===== src/rtl/serial_bit_feeder_pkg.sv =====
// Shared types and defaults for the serial bit feeder.
// Latency: n/a (declarations only).
// Backpressure: n/a.
package feeder_pkg;

  typedef enum logic {
    IDLE  = 1'b0,
    SHIFT = 1'b1
  } feeder_state_t;

  localparam int   FEEDER_DEFAULT_WIDTH = 8;
  localparam logic FEEDER_IDLE_BIT      = 1'b0;

endpackage


===== src/rtl/serial_bit_feeder_if.sv =====
// Parallel word handshake between a word source and the serial bit feeder.
// Latency: n/a (wires only).
// Backpressure: source holds data_in/data_valid until data_ready is seen high at an edge.
interface serial_bit_feeder_if
  import feeder_pkg::*;
#(
  parameter int WIDTH = FEEDER_DEFAULT_WIDTH
);

  logic [WIDTH-1:0] data_in;
  logic             data_valid;
  logic             data_ready;

  modport master (
    output data_in,
    output data_valid,
    input  data_ready
  );

  modport slave (
    input  data_in,
    input  data_valid,
    output data_ready
  );

endinterface


===== src/rtl/serial_bit_feeder_hold_reg.sv =====
// One-entry holding register between the handshake and the shifter.
// Latency: word visible on dout and full set the edge after load.
// Backpressure: full stays high until take; caller must not load while full.
module feeder_hold_reg #(
  parameter int WIDTH = 8
) (
  input  logic             clk,
  input  logic             rst,
  input  logic             load,
  input  logic             take,
  input  logic [WIDTH-1:0] din,
  output logic [WIDTH-1:0] dout,
  output logic             full
);

  // Capture on load, release on take; the two never share an edge because
  // load is only possible while the register is empty.
  always_ff @(posedge clk or negedge rst) begin
    if (!rst) begin
      full <= 1'b0;
      dout <= '0;
    end else begin
      if (take) begin
        full <= 1'b0;
      end
      if (load) begin
        full <= 1'b1;
        dout <= din;
      end
    end
  end

endmodule


===== src/rtl/serial_bit_feeder.sv =====
// Parallel-to-serial feeder: shifts accepted words out on x, one bit per enabled clock.
// Latency: first bit on x the cycle after the edge following the handshake; gapless between words.
// Backpressure: data_ready low while the holding register is full; en=0 freezes the shifter and x.
module serial_bit_feeder
  import feeder_pkg::*;
#(
  parameter int   WIDTH     = FEEDER_DEFAULT_WIDTH,
  parameter bit   MSB_FIRST = 1'b1,
  parameter logic IDLE_BIT  = FEEDER_IDLE_BIT
) (
  input  logic              clk,
  input  logic              rst,
  serial_bit_feeder_if.slave up,
  input  logic              en,
  output logic              x,
  output logic              x_valid,
  output logic              word_done
);

  localparam int CW = (WIDTH > 1) ? $clog2(WIDTH) : 1;
  localparam logic [CW-1:0] LAST = CW'(WIDTH - 1);

  feeder_state_t    state;
  logic [WIDTH-1:0] shf;
  logic [CW-1:0]    cnt;

  logic             hold_full;
  logic [WIDTH-1:0] hold_dat;
  logic             ready;
  logic             accept;
  logic             take;
  logic             last;
  logic [WIDTH-1:0] shifted;

  // Move the next bit toward the output end of the shifter.
  function automatic logic [WIDTH-1:0] shift_one(input logic [WIDTH-1:0] v);
    if (MSB_FIRST) begin
      shift_one = {v[WIDTH-2:0], 1'b0};
    end else begin
      shift_one = {1'b0, v[WIDTH-1:1]};
    end
  endfunction

  // Bit currently presented at the output end of a shifter value.
  function automatic logic out_bit(input logic [WIDTH-1:0] v);
    out_bit = MSB_FIRST ? v[WIDTH-1] : v[0];
  endfunction

  // Ready follows reset release combinationally so the source sees it immediately.
  assign ready         = rst & ~hold_full;
  assign up.data_ready = ready;
  assign accept        = up.data_valid & ready;

  assign last    = (cnt == LAST);
  assign shifted = shift_one(shf);

  // A held word moves into the shifter when idle, or on the enabled last bit
  // so the next word follows with no idle bit.
  assign take = hold_full & ((state == IDLE) | ((state == SHIFT) & en & last));

  assign word_done = (state == SHIFT) & en & last;

  feeder_hold_reg #(
    .WIDTH (WIDTH)
  ) u_hold (
    .clk  (clk),
    .rst  (rst),
    .load (accept),
    .take (take),
    .din  (up.data_in),
    .dout (hold_dat),
    .full (hold_full)
  );

  // Shifter FSM; x and x_valid are registered alongside the shifter so x is glitch-free.
  always_ff @(posedge clk or negedge rst) begin
    if (!rst) begin
      state   <= IDLE;
      shf     <= '0;
      cnt     <= '0;
      x       <= IDLE_BIT;
      x_valid <= 1'b0;
    end else begin
      case (state)
        IDLE: begin
          if (hold_full) begin
            state   <= SHIFT;
            shf     <= hold_dat;
            cnt     <= '0;
            x       <= out_bit(hold_dat);
            x_valid <= 1'b1;
          end else begin
            x       <= IDLE_BIT;
            x_valid <= 1'b0;
          end
        end
        SHIFT: begin
          if (en) begin
            if (!last) begin
              shf <= shifted;
              cnt <= cnt + 1'b1;
              x   <= out_bit(shifted);
            end else if (hold_full) begin
              shf     <= hold_dat;
              cnt     <= '0;
              x       <= out_bit(hold_dat);
              x_valid <= 1'b1;
            end else begin
              state   <= IDLE;
              cnt     <= '0;
              x       <= IDLE_BIT;
              x_valid <= 1'b0;
            end
          end
        end
        default: begin
          state   <= IDLE;
          x       <= IDLE_BIT;
          x_valid <= 1'b0;
        end
      endcase
    end
  end

endmodule


===== src/flat_wrapper.sv =====
// flat-port wrapper written by rule: the top's interface ports become plain ports
module serial_bit_feeder_flat import feeder_pkg::*;
#(
  parameter int   WIDTH     = FEEDER_DEFAULT_WIDTH,
  parameter bit   MSB_FIRST = 1'b1,
  parameter logic IDLE_BIT  = FEEDER_IDLE_BIT
)
  (clk, rst, en, x, x_valid, word_done, up_data_in, up_data_valid, up_data_ready);
  serial_bit_feeder_if #(.WIDTH(WIDTH)) up_i ();
  input  logic clk;
  input  logic rst;
  input  logic en;
  output logic x;
  output logic x_valid;
  output logic word_done;
  input wire logic [$bits(up_i.data_in)-1:0] up_data_in;
  input wire logic [$bits(up_i.data_valid)-1:0] up_data_valid;
  output wire logic [$bits(up_i.data_ready)-1:0] up_data_ready;
  assign up_i.data_in = up_data_in;
  assign up_i.data_valid = up_data_valid;
  assign up_data_ready = up_i.data_ready;
  serial_bit_feeder #(.WIDTH(WIDTH), .MSB_FIRST(MSB_FIRST), .IDLE_BIT(IDLE_BIT)) u_core (.clk(clk), .rst(rst), .up(up_i), .en(en), .x(x), .x_valid(x_valid), .word_done(word_done));
endmodule

===== config.mk =====
export PLATFORM = ihp-sg13g2
export DESIGN_NAME = serial_bit_feeder_flat
export DESIGN_NICKNAME = d
export VERILOG_FILES = /design/src/rtl/serial_bit_feeder_pkg.sv /design/src/rtl/serial_bit_feeder_if.sv /design/src/rtl/serial_bit_feeder_hold_reg.sv /design/src/rtl/serial_bit_feeder.sv /design/src/flat_wrapper.sv
export SDC_FILE = /design/constraint.sdc
export NUM_CORES = 1
export LEC_CHECK = 0
export BUFFER_PORTS_ARGS = -buffer_cell sg13g2_buf_4
export CORE_MARGIN = 35
export CORE_UTILIZATION = 35
export DETAILED_ROUTE_END_ITERATION = 8
export MAX_ROUTING_LAYER = Metal4
export PLACE_DENSITY_LB_ADDON = 0.05
export RECOVER_POWER = 100
export SYNTH_ARGS = -nofsm -noshare
export SYNTH_HDL_FRONTEND = slang
export SYNTH_SLANG_ARGS = --single-unit

===== constraint.sdc =====
create_clock -name clk -period 1.1 [get_ports clk]
set_input_delay 0.11 -clock clk [delete_from_list [all_inputs] [get_ports clk]]
set_output_delay 0.11 -clock clk [all_outputs]
set_load 0.01 [all_outputs]

Word level (Yosys, flattened, before mapping) --
Cells that the tools add are included.
Word-level totals: output and inout port bits 4, bits in registers 23, word-level logic and storage cells 44
Cells by class: bitwise gates (word level) 8, eq/ne operators 4, reduce and logical (&&, ||, !) cells 3, muxes and demuxes 21, add/sub/neg operators 1
Operators by type and width (number):
- 8-bit two-way mux | 3
- 8-bit one-hot mux with 2 select lines | 1
- 1-bit two-way mux | 10
- 3-bit two-way mux | 3
- 2-bit != test, second input constant | 3
- 1-bit one-hot mux with 2 select lines | 3
- 3-bit one-hot mux with 2 select lines | 1
- 1-bit AND | 5
- 2-bit AND reduction | 2
- 3-bit by 1-bit adder with 3-bit output, second input constant | 1
- 3-bit == test, second input constant | 1
- 1-bit inverter | 2
- 2-bit nonzero test | 1
- 1-bit OR | 1

Depth between registers and ports, before layout --
Gate-level depths: netlist of run 1.
depth in word-level cells 6, gate-level depth with buffers 5

Modules after synthesis --
Synthesis of run 1 repeated with hierarchy kept, for this count alone.
Unflattened totals: cells, all modules 98, area total of the unflattened synthesis 1899.6 um2
Modules (own cells, without submodules):
- serial_bit_feeder | area each 1250.0 um2, instances 1, cells an instance 78
- feeder_hold_reg | area each 649.6 um2, instances 1, cells an instance 20

Worst setup path after synthesis of run 1 --
No wires, ideal clock.
path kind reg-to-reg, start point register u_core.cnt[0], end point register u_core.shf[1], data required time 0.980 ns, cell stages (with the launch flop) 5, slack 0.259 ns, setup time 0.120 ns, buffers on the path 0, clock period less this slack 0.841 ns, arrival 0.721 ns, cell sequence dfrbpq_1 nand3_1 o21ai_1 nor2b_1 nor3_1
Between the ends: longest elaborated chain between the ends 4
RTL lines:
- start, declared | line serial_bit_feeder.sv:25 | logic [CW-1:0] cnt;
- start signal, assigned | line serial_bit_feeder.sv:101 | cnt <= cnt + 1'b1;
- 3-bit == test | line serial_bit_feeder.sv:54 | assign last = (cnt == LAST);
- 8-bit two-way mux | line serial_bit_feeder.sv:99 | if (!last) begin
- 8-bit two-way mux | line serial_bit_feeder.sv:98 | if (en) begin
- 8-bit one-hot mux with 2 select lines | line serial_bit_feeder.sv:84 | case (state)
- end signal, assigned | line serial_bit_feeder.sv:88 | shf <= hold_dat;
- end signal, assigned | line serial_bit_feeder.sv:100 | shf <= shifted;
- end signal, assigned | line serial_bit_feeder.sv:104 | shf <= hold_dat;
- end, declared | line serial_bit_feeder.sv:24 | logic [WIDTH-1:0] shf;
Every way passes these cells. The select of a mux whose other input is x is not followed. A chain may end at the register's enable or synchronous reset.

Final worst setup path of run 1 --
start point register u_core.cnt[0], end point register u_core.shf[3]
Same word-level chain as after synthesis.

==> metrics list, run 1 <==
- After Yosys synthesis, XOR and XNOR cells account for 0.7992% of the synthesized area.
* Count of TritonRoute iterations in the first routing pass: 4
* Number of global-route vias before repair: 771
- Number of port buffers: 15
* Worst supply voltage drop on vdd: 9714 µV
* FF-to-FF path depth: 5
- Clock-pin slew was measured on the worst setup and hold paths at 0.04 ns.
* Post-route insts no fill: 122
- Clock skew on the completed layout was measured at 0.003118 ns.
- Hold-fix buffers at CTS: 0
* Post-synthesis cell count: 96
- In this run the post-CTS setup repair buffer count came out at 0.
- Post-synthesis mux area share: 8.991%
- The design received a total of 0 well taps at floorplan.
- After detailed routing, the number of remaining DRC violations is 0.
* Count of pins over their slew limit: 0
- The clock drives 22 sinks.
* Area of the mapped netlist: 1816 µm²
- In this run the static leakage power is 183.6 nW.
- Across every metal layer, demand over resource in global routing totals 3.097%.
- Setup violations remaining at the end of the flow were counted as 0.
- Routability Congestion: 0.6159
- Of the total power, the clock network draws 13.6%.
* Inserted Clock Buffers: 5
- STA classifies the critical path endpoint as a flop.
* Remaining global-route overflow: 0
- Maximum number of pins on one net before global-route repair: 9
* Net count after synthesis: 108
- The H-tree was split into 2 levels.
* Proportion of layout cells with a drive suffix above 1: 12.30%
- Number of max-fanout violations in the final report: 0
- Ratio of final minimum period to clock period: 91.13%
- TritonCTS clock tree: built
- Once the floorplan was initialized, standard cells occupied 37.32% of the core.
* Leading cell type in the layout, fill and taps excluded: dfrbpq_1
* Final antenna diode count: 0
* Net switching power: 0.5365 mW
- Measured along the y axis, the die boundary spans 142.0 µm.
* Maximum count of clock buffers along a single path: 2
* Clock latency at the later pin of the worst-skew pair: 0.19 ns
* Vias per std cell: 5.951
- Filler cells: 303
- Final wirelength: 3037 µm
- Most frequent cells in the layout: dfrbpq_1, nor2_1, buf_4
* Element type at the critical path start: flop
- Multi-input logic area: 655.0 µm²
- The flow ran to the end, and the final reports show no timing, DRC or antenna violations.
- Summing the areas of all compound-gate instances in the mapped netlist gives 6.092% of the synthesized area.
- Data arrives at the worst endpoint at 1.08 ns.
- In the final timing run, aggregate negative setup slack is 0 ns.
* Tightest Pin Transition: 0.2351 ns
- After clock tree synthesis, the repair step resized 0 gates.
- Count of antenna-violating nets left after detailed routing: 0
* Via total after detailed routing: 726
- In this run, the combinational gates consume 18.6% of the power.
- Type of the tightest min-delay check: in2reg
- The first global-routing pass estimated 4780 µm of wire.
- Synthesis instantiated 22 different standard cells from the library.
- In this run the tightest slew margin relative to its limit is 90.62%.
- Core region area: 4866 µm²
* Routed len/inst: 24.89 µm
- Avg Cell Area, Syn: 18.92 µm²
- Sw Share: 21.16%
- Across the whole layout, storage elements account for 1078 µm².
- The net count of the finished layout is 134.
- Power consumption: 2.535 mW
- Die width: 142.0 µm
- In this run the core area contains 18 standard-cell rows.
- The die covers 20170 µm².
* Number of antenna violations at the first check in global routing: 0
- Sequential-to-total area share from yosys stat: 59.34%
* Relative contribution of sequential cells to total power: 67.8%
- The hold violation count in the final report is 0.
- Critical path start-end classification: reg2reg
- Count of placed standard cells including taps: 115
- Critical path required time: 1.17 ns
- For this block, the initial DRC count from the detailed router was 6.
- In this run, synthesis produced a sequential element count of 22.
* Number of warnings printed during yosys synthesis: 1
- Detailed placer's ending HPWL: 2431 µm
- Simple-Gate Fraction of Synth Area: 20.18%
- Depth of the worst hold-timing path: 2
- Layout overhead on the synthesized area: 15.09%
- The worst path in the final design needs a cycle of 1.002 ns, including I/O delays and setup.
- Fmax: 997.6 MHz
- Maxcap violations: 0
* Combinational family with the most area after synthesis: simple AND/OR/NAND/NOR gates
- For this design the top-level I/O count stands at 16.
- Maximum fanout along the worst path: 8
- Unrepaired setup endpoints after global routing: false
* Root Buffer Master: buf_4
- Cell area power density: 1213 nW/µm²
* Cell internal power dissipation: 1.999 mW
==> cell type report <==
class                   count  area share, %
flip-flops and latches     22          51.56
multi-input cells          65          31.34
repair buffers             23          11.81
clock buffers               5          3.472
inverters                   5          1.302
clock inverters             2         0.5208
==> routing by layer <==
layer,vias to the layer above,GRT usage (%),routed length (µm)
Metal1,395,-,-
Metal2,321,4.847,1465
Metal3,10,4.160,1551
Metal4,0,0,20
Metal5,-,-,0
==> power groups by stage <==
stage / clock [mW] / sequential (mW) / combinational [mW]
3_3_place_gp: 0 / 1.74 / 0.507
6_report: 0.344 / 1.72 / 0.472
2_1_floorplan: 0 / 1.69 / 0.364
5_1_grt: 0.386 / 1.75 / 0.537
3_5_place_dp: 0 / 1.74 / 0.512
4_1_cts: 0.361 / 1.73 / 0.515
==> sequential cells by signal, indices dropped and copies added, names as in the netlist <==
register / count
u_core.shf: 7
u_core.x_valid: 1
u_core.u_hold.full: 1
u_core.cnt: 3
u_core.state: 1
u_core.x: 1
u_core.u_hold.dout: 8
==> cells in the mapped netlist <==
library cell  count  area share (%)
nand3_1           3             1.5
xnor2_1           1            0.80
buf_4             1            0.80
buf_8             1             1.3
buf_2             2             1.0
nor3_1            7             3.5
dfrbpq_1         22              59
o21ai_1           5             2.5
nand2_1           6             2.4
and3_1            1            0.70
or2_1             1            0.50
a21oi_1           3             1.5
nor2b_1           8             4.0
nand2b_1          1            0.50
a221oi_1          1            0.80
a21o_1            1            0.70
inv_1             5             1.5
nand4_1           1            0.60
nor2_1           15             6.0
and2_1            1            0.50
mux2_1            9             9.0
a22oi_1           1            0.60
==> through the flow <==
step                hold WS (ns)  instance area, µm²  utilization (%)  setup WS (ns)
finish                    0.1004                2090            42.95        0.09756
global route             0.09144                2090            42.95        0.01472
CTS                      0.09786                2121            43.59         0.1030
detailed placement        0.2872                2038            41.87         0.1210
global placement          0.2807                2038            41.87         0.1334
floorplan                 0.2070                1816                -         0.2590
==> path summary, 6_finish.rpt <==
kind                                       startpoint                    endpoint  slack (ns)
setup / recovery            u_core.cnt[0]$_DFFE_PN0P_   u_core.shf[3]$_DFFE_PN0P_         0.1
hold reg to reg            u_core.x_valid$_DFFE_PN0P_  u_core.x_valid$_DFFE_PN0P_        0.29
max in group asynchronous                         rst   u_core.shf[2]$_DFFE_PN0P_        0.37
setup reg to reg            u_core.cnt[0]$_DFFE_PN0P_   u_core.shf[3]$_DFFE_PN0P_         0.1
hold / removal                                     en   u_core.shf[0]$_DFFE_PN0P_        0.10
min in group asynchronous                         rst   u_core.shf[0]$_DFFE_PN0P_        0.44
==> cells by family (layout without fill, tap and decap cells) <==
family	after synthesis	count (layout)
and+or+nand+nor	44	44
xor gates and xnor gates	1	1
AOI/OAI and AO/OA	11	11
muxes	9	9
buffers and inverters	9	35
DFF	22	22
==> critical path, cell delays in order (launching register included) <==
cell	delay, ns
dfrbpq_1	0.24
nand4_1	0.19
a21o_1	0.17
buf_1	0.14
nor2_1	0.10
nor3_1	0.05
Power figures use the tool's default switching activity.
==> run 2, diff against run 1 <==
Settings changed: CELL_PAD_IN_SITES_DETAIL_PLACEMENT set to 1, CELL_PAD_IN_SITES_GLOBAL_PLACEMENT set to 2, CORE_UTILIZATION 35 to 38.
==> metrics list, run 2 (same netlist as run 1, synthesis figures left out) <==
- The setup violation total in the final timing report came to 0 (unchanged).
- Number of antenna violations at the first check in global routing: 0 (unchanged)
- Number of global-route vias before repair: 829 (+7.5%)
* Number of port buffers: 15 (unchanged)
- In this run the worst setup path begins at u_core.cnt[0]$_DFFE_PN0P_.
- Power consumption: 2.454 mW (-3.2%)
* Max-Slew Margin vs Limit: 90.60% (about the same)
* Count of pins over their slew limit: 0 (unchanged)
* Routed len/inst: 25.81 µm (+3.7%)
- Via total after detailed routing: 698 (-3.9%)
- Element type at the critical path start: flop
* Metal4 global-route usage: 0% (unchanged)
- Leakage power total: 145.7 nW (-21%)
- Ratio of final minimum period to clock period: 88.60% (-2.5 points)
- Leading cell type in the layout, fill and taps excluded: dfrbpq_1
- Vias per std cell: 5.721 (-3.9%)
- Minimum setup slack among reg-to-reg paths: 0.13 ns (+0.03 ns)
* Number of max-fanout violations in the final report: 0 (unchanged)
- The number of clock sinks seen by CTS was 22 (unchanged).
- The number of buffers created by CTS came to 5 (unchanged).
- Final sum of negative setup slack: 0 ns (unchanged)
- The cell row count came to 17 (-1).
* Final worst clock skew: 0.004056 ns (+0.0009379 ns)
* Flip-flop count of the largest register, all copies and words added: 8 (unchanged)
- The largest registers in the layout are u_core.u_hold.dout (8), u_core.shf (7), u_core.cnt (3).
- The total of fill cells in the finished design was 301 (-0.66%).
* Worst R2R End: u_core.shf[3]$_DFFE_PN0P_
- The Metal3 usage in global routing was 4.545% (+0.39 points).
- The hold violation count in the final report is 0 (unchanged).
* Remaining global-route overflow: 0 (unchanged)
- For this design, the slowest cell found on the critical path is dfrbpq_1.
- Final antenna diode count: 0 (unchanged)
- The worst-case reg-to-reg path depth is 5 (unchanged).
- Layout overhead on the synthesized area: 13.69%
- The area taken by multi-input logic gates was 655.0 µm² (unchanged).
- The residual DRC count is 0 (unchanged).
- The number of resized instances in the post-cts repair step is 0 (unchanged).
- Count of TritonRoute iterations in the first routing pass: 4 (unchanged)
- The area taken by flip-flops and latches came to 1078 µm² (unchanged).
* Critical path start-end classification: reg2reg
* Detailed placer's ending HPWL: 2534 µm (+4.3%)
- The shortest clock period the worst path allows after layout is 0.9746 ns (-0.02781 ns).
* Unrepaired setup endpoints after global routing: false
* Most flops, register: u_core.u_hold.dout
- Busiest layer in global routing: Metal2
* Clock-pin slew reported for the worst setup and hold paths after clock tree synthesis: 0.07 ns (+0.03 ns)
- The worst setup path is captured at a flop.
- Tightest Pin Transition: 0.2356 ns (+0.0005078 ns)
- Net switching power: 0.5341 mW (-0.45%)
* Cell internal power dissipation: 1.920 mW (-3.9%)
- The critical path ends at u_core.shf[3]$_DFFE_PN0P_.
- Chain of cells forming the critical path: nand4_1 > a21o_1 > buf_1 > nor2_1 > nor3_1
- The arrival time of the worst setup path came to 1.06 ns (-0.02 ns).
- Floorplan die height: 139.1 µm (-2.0%)
* Routability Congestion: 0.6032 (-2.1%)
- Initial standard-cell utilization of the core: 41.18% (+3.9 points)
- Maximum number of pins on one net before global-route repair: 9 (unchanged)
* Critical register-to-register path startpoint: u_core.cnt[0]$_DFFE_PN0P_
* Worst Hold Slack: 0.09165 ns (-0.008717 ns)
- The ratio of cells with drive above 1 in the final layout is 13.11% (+0.82 points).
- Global Route Usage Sum: 3.237% (+0.14 points)
- Cell area power density: 1189 nW/µm² (-2.0%)
* Metal2 track demand over resource: 4.830% (-0.017 points)
- The fraction of power consumed by combinational cells was 19.6% (+1.0 points).
- Final wirelength: 3149 µm (+3.7%)
* I/O pin count: 16 (unchanged)
* Depth of the CTS H-tree: 2 (unchanged)
- Worst supply voltage drop on vdd: 8260 µV (-15%)
- Die width: 139.1 µm (-2.0%)
* Clock latency at the later pin of the worst-skew pair: 0.19 ns (about the same)
- The relative contribution of the clock network to total power is 10.6% (-3.0 points).
* Worst path max stage delay: 0.26 ns (+0.02 ns)
- In this run the clock root is driven by a buf_2.
- The area of the core came to 4411 µm² (-9.4%).
- Fmax: 1026 MHz (+2.9%)
- Maximum fanout along the worst path: 7 (-1)
- The hold buffer count at CTS came to 0 (unchanged).
- In the layout the commonest cells are dfrbpq_1, nor2_1, buf_1.
- The max-capacitance violation count was 0 (unchanged).
- The full die area came to 19360 µm² (-4.0%).
* Sw Share: 21.76% (+0.60 points)
* Startpoint of the lowest-slack hold path: en
- The data required time of the worst path was 1.18 ns (about the same).
* Type of the tightest min-delay check: in2reg
- The run finished with clean final reports.
* Count of antenna-violating nets left after detailed routing: 0 (unchanged)
- TritonCTS built the clock tree.
- The count of inserted tapcells came to 0 (unchanged).
- Final core utilization: 46.81% (+3.9 points)
- The wire length of the first global-routing pass came to 5047 µm (+5.6%).
- The first-iteration detailed-routing DRC count came to 55 (+49).
- Maximum count of clock buffers along a single path: 2 (unchanged)
- The part of the total power dissipated in sequential elements is 69.9% (+2.1 points).
- The net count reported at finish is 134 (unchanged).
-- run 2: final cells by class --
cell class | instances | share of cell area [%]
clock inverters | 2 | 0.5272
multi-input cells | 65 | 31.72
clock buffers | 5 | 2.197
flip-flops and latches | 22 | 52.20
inverters | 5 | 1.318
repair buffers | 23 | 12.04
-- run 2: power by group through the flow --
stage          Combinational (mW)  Clock, mW  Sequential (mW)
6_report                    0.480      0.260             1.71
5_1_grt                     0.544      0.301             1.75
4_1_cts                     0.520      0.272             1.72
3_5_place_dp                0.514          0             1.75
3_3_place_gp                0.511          0             1.74
2_1_floorplan               0.364          0             1.69
-- run 2: worst min path at each step --
stage | cells past startpoint | end
after floorplan | 0 | u_core.cnt[0]$_DFFE_PN0P_
after global placement | 2 | u_core.shf[3]$_DFFE_PN0P_
after detailed placement | 2 | u_core.x_valid$_DFFE_PN0P_
after CTS | 2 | u_core.shf[0]$_DFFE_PN0P_
after global routing | 2 | u_core.shf[0]$_DFFE_PN0P_
final | 2 | u_core.shf[0]$_DFFE_PN0P_
-- run 2: what timing repair did --
item | 4_1_cts | 5_1_grt
setup buffers | 0 | 1
endpoints found under the setup margin | 0 | 6
hold endpoints to repair | 0 | 0
-- run 2: per-stage QoR --
stage | setup WS (ns) | instance area [µm²] | std cells
after floorplan | 0.2590 | 1816 | 96
after global placement | 0.08022 | 2030 | 114
after detailed placement | 0.07078 | 2030 | 114
after CTS | 0.04998 | 2087 | 121
after global routing | 0.009204 | 2065 | 122
final | 0.1254 | 2065 | 122
-- run 2: routing by layer --
metal	routed length (µm)	share of wire, %	vias to the layer above
Metal4	7	0.22	0
Metal3	1705	54	2
Metal1	-	-	389
Metal2	1436	46	307
Metal5	0	0	-
-- run 2: critical path: cells and delay by family, from the launching register on --
family / cells / cell delay [ns]
simple gates: 3 / 0.30
compound gates: 1 / 0.17
buf+inv: 1 / 0.13
flops: 1 / 0.26
==> run 3, diff against run 2 <==
Settings changed: CORE_UTILIZATION 38 to 39, CTS_BUF_LIST set to sg13g2_buf_8.
==> metrics list, run 3 (same netlist as run 1, synthesis figures left out) <==
- The number of clock sinks seen by CTS came to 22 (unchanged).
* Element type at the critical path start: flop
* Tightest Pin Transition: 0.2339 ns (-0.001671 ns)
* Count of antenna-violating nets left after detailed routing: 0 (unchanged)
* Number of port buffers: 15 (unchanged)
* Number of antenna violations at the first check in global routing: 0 (unchanged)
* Maximum number of pins on one net before global-route repair: 9 (unchanged)
- Count of pins over their slew limit: 0 (unchanged)
- Metal2 wire length: 1450 µm (+0.97%)
- Post-Place Setup Slack: 0.07424 ns (+0.003452 ns)
* Most flops, register: u_core.u_hold.dout
- The slowest stage of the critical path is the dfrbpq_1 cell.
- Row count: 17 (unchanged)
- The number of cells in the finished layout apart from fillers is 122 (unchanged).
- Clock-pin slew reported for the worst setup and hold paths after clock tree synthesis: 0.03 ns (-0.04 ns)
- The buffer and inverter count on the worst path came to 1 (unchanged).
* DR WL Metal4: 0 µm (-100%)
- Finished layout cell area: 2137 µm² (+3.5%)
- The total Metal3 wirelength after detailed routing came to 1643 µm (-3.6%).
* Status: completed
- The residual DRC count was 0 (unchanged).
* Die width: 138.2 µm (-0.64%)
* I/O pin count: 16 (unchanged)
* Most frequent cells in the layout: dfrbpq_1, nor2_1, buf_1
- DRC violation total after the first TritonRoute iteration: 18 (-67%)
- Chain of cells forming the critical path: nand3_1 > o21ai_1 > buf_2 > nor2b_1 > nor3_1
* Leakage power total: 140.7 nW (-3.4%)
- Maximum fanout along the worst path: 7 (unchanged)
* Fmax: 1043 MHz (+1.7%)
- Maxcap violations: 0 (unchanged)
- The ratio of cells with drive above 1 in the final layout came to 13.11% (unchanged).
* Final wirelength: 3093 µm (-1.8%)
* Floorplan die height: 138.2 µm (-0.64%)
- Area of placed instances: 2030 µm² (unchanged)
- TritonCTS built the clock tree.
- The maximum clock path buffer count came to 2 (unchanged).
* Type of the tightest min-delay check: in2reg
- Broken down by cell family, the worst path's largest delay share belongs to simple AND/OR/NAND/NOR gates.
* Max-Slew Margin vs Limit: 90.67% (about the same)
- The area of the core is 4380 µm² (-0.70%).
- Leading cell type in the layout, fill and taps excluded: dfrbpq_1
- The area growth from synthesis to layout is 17.68%.
- Critical path required time: 1.12 ns (-0.06 ns)
- Number of max-fanout violations in the final report: 0 (unchanged)
* Setup slack after layout: 0.1413 ns (+0.01594 ns)
* Clock latency at the later pin of the worst-skew pair: 0.14 ns (-0.05 ns)
* Root Buffer Master: buf_8
- The number of global-route vias before repair was 799 (-3.6%).
* Depth of the CTS H-tree: 2 (unchanged)
- Count of placed standard cells including taps: 114 (unchanged)
- Wire length of the first global-routing pass: 4816 µm (-4.6%)
- Via total after detailed routing: 697 (-0.14%)
* Category of the worst setup path capture point: flop
- The setup path with the least slack is of type reg2reg.
- Final setup violation count: 0 (unchanged)
- Number of tap cells inserted: 0 (unchanged)
* Top Registers: u_core.u_hold.dout (8), u_core.shf (7), u_core.cnt (3)
- Worst endpoint data arrival time: 0.98 ns (-0.08 ns)
- The number of flip-flops under the largest register name was 8 (unchanged).
- The final worst hold slack came to 0.1475 ns (+0.05584 ns).
- Number of endpoints with negative hold slack in the final report: 0 (unchanged)
- Inserted Clock Buffers: 5 (unchanged)
- Vias per std cell: 5.713 (-0.14%)
* Initial standard-cell utilization of the core: 41.47% (+0.29 points)
- The final total negative setup slack was 0 ns (unchanged).
- The number of iterations in the first detailed-routing pass was 4 (unchanged).
- Worst supply voltage drop on vdd: 7263 µV (-12%)
- # resized after CTS: 0 (unchanged)
- Global Route Usage Sum: 3.179% (-0.059 points)
- Worst path max stage delay: 0.23 ns (-0.03 ns)
- Final worst path period need: 0.9587 ns (-0.01594 ns)
- Unrepaired setup endpoints after global routing: false
- The net count reported at finish is 134 (unchanged).
- Ratio of final minimum period to clock period: 87.15% (-1.4 points)
- The HPWL after detailed placement is 2476 µm (-2.3%).
* Cell area power density: 1282 nW/µm² (+7.8%)
- Routed len/inst: 25.35 µm (-1.8%)
* Final antenna diode count: 0 (unchanged)
- The final weighted congestion in routability-driven placement was 0.6073 (+0.68%).
- The clock tree skew after final layout is 0.001322 ns (-0.002734 ns).
* Die Outline Area: 19110 µm² (-1.3%)
* Remaining global-route overflow: 0 (unchanged)
==> run 3: changes by cell type in the layout (fill, tap and decap cells not counted), sizes merged <==
cell	delta
dlygate4sd1	+1
dlygate4sd2	-1
==> run 3: worst paths after layout <==
| check | from | end | slack [ns] | depth (start not counted) |
|---|---|---|---|---|
| worst max-delay path | u_core.cnt[0]$_DFFE_PN0P_ | u_core.shf[4]$_DFFE_PN0P_ | 0.14 | 5 |
| worst min-delay path | en | u_core.shf[0]$_DFFE_PN0P_ | 0.15 | 2 |
| worst max register to register | u_core.cnt[0]$_DFFE_PN0P_ | u_core.shf[4]$_DFFE_PN0P_ | 0.14 | 5 |
| worst min register to register | u_core.x_valid$_DFFE_PN0P_ | u_core.x_valid$_DFFE_PN0P_ | 0.30 | 2 |
| max in group asynchronous | rst | u_core.x$_DFFE_PN0P_ | 0.44 | 3 |
| min in group asynchronous | rst | u_core.u_hold.dout[1]$_DFFE_PN0P_ | 0.25 | 1 |
==> run 3: report_power, final <==
part           total, mW  internal, mW  switching (mW)
logic              0.475         0.265           0.210
clock network      0.539         0.340           0.199
registers           1.73          1.57           0.159
==> run 3: repair_timing <==
action                     4_1_cts  5_1_grt
setup endpoints to repair        0        5
hold buffers                     0        0
setup buffers                    0        1
==> run 3: cell type report <==
| cell class | count | area [µm²] |
|---|---|---|
| clock inverter | 2 | 10.89 |
| inverter | 5 | 27.22 |
| fill | 297 | 2243 |
| multi-input combinational | 65 | 655.0 |
| sequential | 22 | 1078 |
| timing repair buffer | 23 | 248.6 |
| clock buffer | 5 | 117.9 |
==> run 3: per-layer routing <==
layer / vias to the layer above / track usage [%] / share of wire, %
Metal3: 0 / 4.539 / 53
Metal5: - / - / 0
Metal2: 307 / 4.637 / 47
Metal4: 0 / 0 / 0
Metal1: 390 / - / -
==> run 3: through the flow <==
step / utilization [%] / power [mW]
5_1_grt: 48.80 / 2.881
3_3_place_gp: 46.35 / 2.254
6_report: 48.80 / 2.739
3_5_place_dp: 46.35 / 2.263
2_1_floorplan: - / 2.054
4_1_cts: 49.30 / 2.810
